[src/rtl/fetch_stage.sv]
// Instruction-fetch stage: credit-limited sequential fetch over a req/gnt + in-order
// response bus, prefetch FIFO with registered head, and redirect flush of stale beats.
module fetch_stage #(
    parameter logic [31:0] RESET_PC = 32'h8002_0000,
    parameter int          DEPTH    = 2
) (
    input  logic        clk,
    input  logic        rst_n,
    input  logic        stall,
    input  logic        redirect,
    input  logic [31:0] redirect_pc,
    output logic        imem_req,
    output logic [31:0] imem_addr,
    input  logic        imem_gnt,
    input  logic        imem_rvalid,
    input  logic [31:0] imem_rdata,
    output logic [31:0] insn,
    output logic [31:0] pc,
    output logic        valid_insn
);
    localparam int PW = $clog2(DEPTH);
    localparam int CW = PW + 1;
    localparam int SW = CW + 1;
    localparam logic [SW-1:0] CAP = SW'(DEPTH);

    typedef enum logic [1:0] { BOOT, RUN, FLUSH } state_e;

    state_e        state_q, state_d;
    logic [31:0]   fetch_pc_q, fetch_pc_d;
    logic [CW-1:0] occ_q, occ_d, out_q, out_d, drop_q, drop_d;
    logic [PW-1:0] pcq_wr_q, pcq_wr_d, pcq_rd_q, pcq_rd_d;
    logic [31:0]   pcq_q  [DEPTH];
    logic [31:0]   data_q [DEPTH];
    logic [31:0]   data_d [DEPTH];
    logic [31:0]   addr_q [DEPTH];
    logic [31:0]   addr_d [DEPTH];
    logic          vld_q  [DEPTH];
    logic          vld_d  [DEPTH];

    logic          issue, rv_drop, rv_take, rv_err, do_redirect, pop;
    logic [SW-1:0] credit;
    logic [CW-1:0] occ_pop, drop_rv, drop_redir;

    assign credit      = SW'(occ_q) + SW'(out_q);
    assign imem_req    = (state_q == RUN) && (credit < CAP);
    assign imem_addr   = fetch_pc_q;
    assign issue       = imem_req && imem_gnt;
    assign rv_drop     = imem_rvalid && (drop_q != '0);
    assign rv_take     = imem_rvalid && (drop_q == '0) && (out_q != '0);
    assign rv_err      = imem_rvalid && (drop_q == '0) && (out_q == '0);
    assign do_redirect = redirect && (state_q != BOOT);
    assign pop         = vld_q[0] && !stall;

    assign insn       = data_q[0];
    assign pc         = addr_q[0];
    assign valid_insn = vld_q[0];

    // On redirect every in-flight request becomes stale, including one granted this
    // cycle; a word returning this cycle is discarded on the spot, so it leaves the count.
    assign drop_rv    = drop_q - CW'(rv_drop);
    assign drop_redir = drop_rv + out_q + CW'(issue) - CW'(rv_take);

    always_comb begin
        state_d    = state_q;
        fetch_pc_d = fetch_pc_q;
        occ_d      = occ_q;
        out_d      = out_q;
        drop_d     = drop_rv;
        pcq_wr_d   = pcq_wr_q;
        pcq_rd_d   = pcq_rd_q;
        occ_pop    = occ_q;
        data_d     = data_q;
        addr_d     = addr_q;
        vld_d      = vld_q;

        if (do_redirect) begin
            for (int i = 0; i < DEPTH; i++) begin
                data_d[i] = '0;
                addr_d[i] = '0;
                vld_d[i]  = 1'b0;
            end
            occ_d      = '0;
            out_d      = '0;
            pcq_wr_d   = '0;
            pcq_rd_d   = '0;
            drop_d     = drop_redir;
            fetch_pc_d = redirect_pc & 32'hFFFF_FFFC;
            state_d    = (drop_redir != '0) ? FLUSH : RUN;
        end else begin
            // Shift-register FIFO: zeros enter at the tail so an empty head reads 0.
            if (pop) begin
                for (int i = 0; i < DEPTH - 1; i++) begin
                    data_d[i] = data_q[i+1];
                    addr_d[i] = addr_q[i+1];
                    vld_d[i]  = vld_q[i+1];
                end
                data_d[DEPTH-1] = '0;
                addr_d[DEPTH-1] = '0;
                vld_d[DEPTH-1]  = 1'b0;
                occ_pop         = occ_q - CW'(1);
            end
            occ_d = occ_pop;
            if (rv_take) begin
                data_d[occ_pop[PW-1:0]] = imem_rdata;
                addr_d[occ_pop[PW-1:0]] = pcq_q[pcq_rd_q];
                vld_d[occ_pop[PW-1:0]]  = 1'b1;
                occ_d    = occ_pop + CW'(1);
                pcq_rd_d = pcq_rd_q + PW'(1);
            end
            if (issue) begin
                fetch_pc_d = fetch_pc_q + 32'd4;
                pcq_wr_d   = pcq_wr_q + PW'(1);
            end
            out_d = out_q + CW'(issue) - CW'(rv_take);
            case (state_q)
                BOOT:    state_d = RUN;
                FLUSH:   if (drop_rv == '0) state_d = RUN;
                default: state_d = state_q;
            endcase
        end
    end

    always_ff @(posedge clk or negedge rst_n) begin
        if (!rst_n) begin
            state_q    <= BOOT;
            fetch_pc_q <= RESET_PC;
            occ_q      <= '0;
            out_q      <= '0;
            drop_q     <= '0;
            pcq_wr_q   <= '0;
            pcq_rd_q   <= '0;
            for (int i = 0; i < DEPTH; i++) begin
                data_q[i] <= '0;
                addr_q[i] <= '0;
                vld_q[i]  <= 1'b0;
            end
        end else begin
            state_q    <= state_d;
            fetch_pc_q <= fetch_pc_d;
            occ_q      <= occ_d;
            out_q      <= out_d;
            drop_q     <= drop_d;
            pcq_wr_q   <= pcq_wr_d;
            pcq_rd_q   <= pcq_rd_d;
            data_q     <= data_d;
            addr_q     <= addr_d;
            vld_q      <= vld_d;
        end
    end

    // Request addresses only; pointers carry the state, so no reset is needed here.
    always_ff @(posedge clk) begin
        if (issue) pcq_q[pcq_wr_q] <= fetch_pc_q;
    end

`ifndef SYNTHESIS
    always_ff @(posedge clk) begin
        if (rst_n && rv_err)
            $display("%m: t=%0t stray imem_rvalid with nothing outstanding, ignored", $time);
    end
`endif

endmodule

[config.mk]
export PLATFORM = ihp-sg13g2
export DESIGN_NAME = fetch_stage
export DESIGN_NICKNAME = d
export VERILOG_FILES = /design/src/rtl/fetch_stage.sv
export SDC_FILE = /design/constraint.sdc
export NUM_CORES = 1
export LEC_CHECK = 0
export ABC_AREA = 1
export BUFFER_PORTS_ARGS = -buffer_cell sg13g2_buf_2
export CAP_MARGIN = 0
export CELL_PAD_IN_SITES_DETAIL_PLACEMENT = 2
export CELL_PAD_IN_SITES_GLOBAL_PLACEMENT = 2
export CORE_ASPECT_RATIO = 0.5
export CORE_MARGIN = 20
export CORE_UTILIZATION = 37
export DETAILED_ROUTE_END_ITERATION = 6
export PLACE_DENSITY_LB_ADDON = 0.3
export SKIP_CTS_REPAIR_TIMING = 1
export SLEW_MARGIN = 20
export SYNTH_ARGS = -nofsm -noshare
export SYNTH_HDL_FRONTEND = slang
export SYNTH_SLANG_ARGS = --single-unit
export TNS_END_PERCENT = 100
[constraint.sdc]
create_clock -name clk -period 6.3 [get_ports clk]
set_input_delay 0.945 -clock clk [delete_from_list [all_inputs] [get_ports clk]]
set_output_delay 0.945 -clock clk [all_outputs]
set_load 0.01 [all_outputs]
==> results of run 1 <==
-- final timing paths --
| kind | startpoint | to | cells past startpoint |
|---|---|---|---|
| worst min-delay path | addr_q[0] | addr_q[0] | 2 |
| worst max-delay path | imem_addr[2] | imem_addr[31] | 17 |
| worst min register to register | addr_q[0] | addr_q[0] | 2 |
| worst max register to register | imem_addr[2] | imem_addr[31] | 17 |
| max in group asynchronous | rst_n | insn[27] | 5 |
| min in group asynchronous | rst_n | imem_addr[24] | 1 |
-- cell type report --
type                            count  area share (%)
Tie cell                           62            1.91
Multi-Input combinational cell    821            30.4
Inverter                           56            1.30
Clock buffer                       41            7.88
Clock inverter                      1          0.0307
Timing Repair Buffer              308            10.7
Sequential cell                   230            47.7
-- placed cells by master (no fill, tap or decap), drive strengths merged --
master	synthesis	routed
inv	56	57
a21o	1	1
o21ai	158	158
buf	155	349
nor2b	34	34
a22oi	56	56
a21oi	167	167
xnor2	13	13
a221oi	1	1
dfrbpq	230	230
nand4	3	3
nand3b	4	4
nand2b	65	65
nor3	17	17
tiehi	1	60
tielo	1	2
nor2	92	92
nand3	15	15
nand2	195	195
-- registers in the layout, summed over array words and instances (netlist names) --
| register | count |
|---|---|
| addr_q | 32 |
| data_q | 32 |
| drop_q | 2 |
| imem_addr | 30 |
| insn | 32 |
| occ_q | 2 |
| out_q | 2 |
| pc | 32 |
| pcq_q | 60 |
| pcq_rd_q | 1 |
| pcq_wr_q | 1 |
| state_q | 2 |
| valid_insn | 1 |
| vld_q | 1 |
-- metal layers --
metal | share of wire, % | vias up
Metal2 | 57 | 4311
Metal5 | 0 | -
Metal4 | 0.79 | 0
Metal3 | 43 | 50
Metal1 | - | 4787
-- logic make-up after synthesis --
logic type | Yosys count | synth area share (%)
and+or+nand+nor | 425 | 17.1
DFF | 230 | 56.6
buffers and inverters | 211 | 7.26
AOI/OAI and AO/OA | 383 | 18.0
xor gates and xnor gates | 13 | 0.948
other | 2 | 0.0729
-- worst max-delay path, cell delays in order (launching register included) --
cell	delay, ps
dfrbpq_1	230
nand2_2	100
nor3_2	130
nand4_1	280
nor3_2	180
nand4_1	260
nor3_2	170
nand4_1	300
nor3_2	180
nand3_1	230
nor3_2	160
nand3_1	260
nor3_2	180
nand2_2	90
nand2_2	40
nand3_1	80
nand2_1	70
nand2_2	40
-- through the flow --
stage,power [mW],std cells
6_report,5.76,1519
3_3_place_gp,4.28,1477
2_1_floorplan,3.77,1324
3_5_place_dp,4.37,1477
5_1_grt,6.06,1519
4_1_cts,5.81,1519
-- report_power, final --
group / internal [mW] / switching, mW
clock: 0.947 / 0.467
sequential: 2.67 / 0.216
combinational: 0.573 / 0.877
==> impl_results.md, run 1 <==
* Status: finished clean
* Die Footprint at 75100 sq um
* Gr usage total at 8.16%
* WL/cell at a little over 30 um
* Reg area at 11300 sq um
* Seq/Total Area, Yosys at between 50% and 60%
* Max-fanout violation count at 0
* Total gr overflow at 0
* Final Cell Area at 23600 sq um
* Initial antenna violation count at 0
* Dpl hpwl at around 36000 um
* Slew headroom at 83.2%
* Final WL at ~47000 um
* CTS root buf: buf_16
* Cells after Synth at about 1300
* Fraction of layout instances using a drive strength above 1 at about 14%
* Maximum VDD drop at 2820 uV
* Crit Path Class: reg -> reg
* Initial detailed-routing violation count at 348
* WL Metal3 at just over 20000 um
* Die H at 204 um
* Num Clock Sinks at 230
* Synth Warn # at 1
* Worst Setup Slack, final at 3190 ps
* I/O pin cnt at 168
* Pin count of the biggest net entering global routing at 9
* Metal2 Wirelength at approximately 27000 um
* Clock skew at 7.82 ps
* PwrDens at 244 nW/um^2
* Post-synth top area share at between 50% and 60%
* First-pass GRT wire length at 73100 um
* GR peak layer: Metal2
* Fin Hold WS at 283 ps
* Routed wl Metal4 at about 370 um
* Crit end category: register
* Vias/cell at 6.02
* Worst Path Arrival at 3260 ps
* Row Count at 42
* Final antenna-violating net count at 0
* RSZ-0062 raised after global routing: no
* Final critical-path share of the clock period at 49.4%
* Area delta synth->final at 18.5%
* Metal3 Use GR at between 10% and 20%
* Worst min path class: reg -> reg
* Max_cap viols at 0
* N_diodes at 0
* Post-route DRC at 0
* Yosys top cell by area: dfrbpq_1
* Yosys reg bits at 230
* NumNets Final at 1587
* GPL Wtd Cong at 0.526
* Syn Area/Cell at 15.8 sq um
* Num tapcells at 0
* Initial Util at 38.3%
* Utilization after layout at between 40% and 50%
* Worst-path clk slew at 20 ps
* R2R setup slack at roughly 3200 ps
* Worst-path fanout max at 5
* Layout fillers at between 3000 and 4000
* Critical Path RT at 6440 ps
* Metal4 usage at 0%
* Distinct cells, synth at 23
* F_max at 321 MHz
* Dpl ws at 3080 ps
* Worst skew pair latency at 270 ps
* Top FF cell, synth: dfrbpq_1
* Hold Vio Cnt, Final at 0
* Critical Path Start Type: register
* # port buffers at 163
* Vias in the first global route at 10200
* Num CTS Buffers at 38
* Setup TNS at 0 ps
* Synth cell count leaders: dfrbpq_1 (230), nand2_1 (191), a21oi_1 (167)
* # H-tree levels at 3
* Area of the multi-input gates at between 7000 and 8000 sq um
* Worst-margin pin slew at 421 ps
* Die Width at between 300 and 400 um
* Final Critical Period at 3110 ps
* Core Area at between 50000 and 60000 sq um
* Largest cells by area after synthesis: dfrbpq_1 (57%), a21oi_1 (7.6%), o21ai_1 (7.2%)
* Metal2 Use GR at between 20% and 30%
* P_leak at 1880 nW
* Setup-failing EPs final at 0
* DP Area at ~22000 sq um
* Pre-antenna DRT Iters at 4
* Most frequent cell after synthesis: dfrbpq_1
* Deepest clock path buffer count at 3
* Post-Syn Area at roughly 20000 sq um
* Max Slew Vio Count at 0
* CTS tree: built
* Via Count at 9148
Power figures use the tool's default switching activity.
==> run 2, diff against run 1 <==
- CORE_UTILIZATION: 37 -> 34
- clock period: 6.3 -> 2.8 ns (I/O delays scaled with it)
==> run 2 against run 1 <==
Effect of this change:
- sequential power is 120% higher
- first-iteration DRC count is 7.8% lower
- total power grew 130%
- count of clock-buffer cells in the layout is the same
- via count grew 0.83%
- critical path depth unchanged
- sequential cell count unchanged
- clock skew is essentially flat
- critical endpoint unchanged
==> impl_results.md, run 2 (same netlist as run 1, synthesis figures left out) <==
* Fraction of layout instances using a drive strength above 1 at 14.8% (was 14.2%)
* R2R setup slack at 130 ps (was 3190 ps)
* Core Area at 56800 sq um (was 52000 sq um)
* Most frequent cells in the layout: dfrbpq_1 (227), nand2_1 (189), buf_2 (169) (was dfrbpq_1 (230), nand2_1 (191), a21oi_1 (167))
* Pre-antenna DRT Iters at 4 (unchanged)
* Hold Vio Cnt, Final at 0 (unchanged)
* Pin count of the biggest net entering global routing at 9 (unchanged)
* Final WL at 48100 um (was 47300 um)
* NumNets Final at 1614 (was 1587)
* CTS tree: built (unchanged)
* Die H at 211 um (was 204 um)
* Final antenna-violating net count at 0 (unchanged)
* Dpl hpwl at 37200 um (was 36400 um)
* Most common cell after layout, fill and taps aside: dfrbpq_1 (unchanged)
* Crit end category: register (unchanged)
* Num CTS Buffers at 38 (unchanged)
* Worst Path Arrival at 2810 ps (was 3260 ps)
* Worst skew pair latency at 260 ps (was 270 ps)
* Max Slew Vio Count at 0 (unchanged)
* PwrDens at 544 nW/um^2 (was 244 nW/um^2)
* Reg with most FFs: pcq_q (unchanged)
* Final critical-path share of the clock period at 95.2% (was 49.4%)
* F_max at 375 MHz (was 321 MHz)
* Die Footprint at 80700 sq um (was 75100 sq um)
* WL Metal3 at 20700 um (was 20200 um)
* Setup TNS at 0 ps (unchanged)
* Via Count at 9224 (was 9148)
* GPL Wtd Cong at 0.511 (was 0.526)
* WL/cell at 31.1 um (was 31.2 um)
* Tot Pwr at 13.0 mW (was 5.76 mW)
* # H-tree levels at 3 (unchanged)
* Initial Util at 35.0% (was 38.3%)
* Status: finished clean (unchanged)
* Initial detailed-routing violation count at 321 (was 348)
* N_diodes at 0 (unchanged)
* Crit Path Class: reg -> reg (unchanged)
* Num Clock Sinks at 230 (unchanged)
* Area delta synth->final at 19.7% (was 18.5%)
* Gr usage total at 7.65% (was 8.16%)
* Reg2reg start: imem_addr[2] (unchanged)
* Worst-margin pin slew at 598 ps (was 421 ps)
* Routed wl Metal4 at 212 um (was 374 um)
* # port buffers at 163 (unchanged)
* Worst-path clk slew at 20 ps (about the same)
* Num tapcells at 0 (unchanged)
* Total gr overflow at 0 (unchanged)
* Initial antenna violation count at 0 (unchanged)
* Worst r2r dst: imem_addr[31] (unchanged)
* Worst min path class: reg -> reg (unchanged)
* Maximum VDD drop at 10500 uV (was 2820 uV)
* Slew headroom at 76.1% (was 83.2%)
* Metal2 Wirelength at 27200 um (was 26800 um)
* Vias in the first global route at 10300 (was 10200)
* Deepest clock path buffer count at 3 (unchanged)
* Max_cap viols at 0 (unchanged)
* Critical Path Start Type: register (unchanged)
* Clock skew at 7.34 ps (was 7.82 ps)
* Largest register FFs at 60 (unchanged)
* Row Count at 44 (was 42)
* CTS root buf: buf_16 (unchanged)
* Setup-failing EPs final at 0 (unchanged)
* CP Launch Point: imem_addr[2] (unchanged)
* P_leak at 2160 nW (was 1880 nW)
* Worst-path fanout max at 5 (unchanged)
* Dpl ws at 121 ps (was 3080 ps)
* First-pass GRT wire length at 73700 um (was 73100 um)
* Die Width at 382 um (was 368 um)
* Max-fanout violation count at 0 (unchanged)
* Critical Path RT at 2950 ps (was 6440 ps)
* I/O pin cnt at 168 (unchanged)
* RSZ-0062 raised after global routing: yes (was no)
* Worst Setup Slack, final at 134 ps (was 3190 ps)
* Post-route DRC at 0 (unchanged)
* Setup crit end: imem_addr[31] (unchanged)
* Final Critical Period at 2670 ps (was 3110 ps)
* Vias/cell at 5.97 (was 6.02)
* R2R depth at 17 (unchanged)
==> run 2: changes by cell type in the layout (fill, tap and decap cells not counted), sizes merged <==
cell  delta
buf     +27
==> run 2: power by group <==
part / internal, mW / switching [mW]
combinational: 1.31 / 1.97
sequential: 6.02 / 0.476
clock: 2.13 / 1.05
total: 9.46 / 3.49
==> run 2: how the worst min path moves through the flow <==
stage / from / to / slack, ps / depth (start not counted)
floorplan: addr_q[0] / addr_q[0] / 260 / 2
CTS: pcq_q[0][24] / pcq_q[0][24] / 290 / 2
global route: pcq_q[0][24] / pcq_q[0][24] / 300 / 2
detailed placement: pcq_q[0][24] / pcq_q[0][24] / 280 / 2
finish: pcq_q[0][24] / pcq_q[0][24] / 290 / 2
global placement: addr_q[0] / addr_q[0] / 270 / 2
==> run 2: layer usage <==
layer / vias to the layer above / GRT usage, % / share of wire, %
Metal3: 49 / 12.1 / 43
Metal5: - / 0 / 0.027
Metal2: 4326 / 19.3 / 57
Metal4: 4 / 0.0368 / 0.44
Metal1: 4845 / - / -
==> run 2: cell type report <==
class / count / area, sq um
fill: 3719 / 33000
clock buffer: 41 / 1860
inverter: 56 / 310
tie: 62 / 450
sequential: 230 / 11300
timing repair buffer: 335 / 2740
clock inverter: 1 / 7.26
multi-input combinational: 821 / 7190
==> run 2: worst max-delay path, cell delays in order (launching register included) <==
cell and delay [ps]:
dfrbpq_2 200, nand2_2 80, nor3_2 130, nand4_1 200, nor3_2 160, nand4_1 200
nor3_2 150, nand4_1 200, nor3_2 180, nand3_1 230, nor3_2 190, nand3_1 150
nor3_2 160, nand2_2 90, nand2_2 40, nand3_1 90, nand2_2 60, nand2_2 40
==> run 2: stage by stage <==
step	utilization, %	area, sq um	hold slack (ps)	cells
5_1_grt	41.9	23800	301	1546
2_1_floorplan	-	20400	258	1324
6_report	41.9	23800	286	1546
4_1_cts	41.7	23700	291	1528
3_3_place_gp	38.4	21800	273	1486
3_5_place_dp	38.4	21800	283	1486
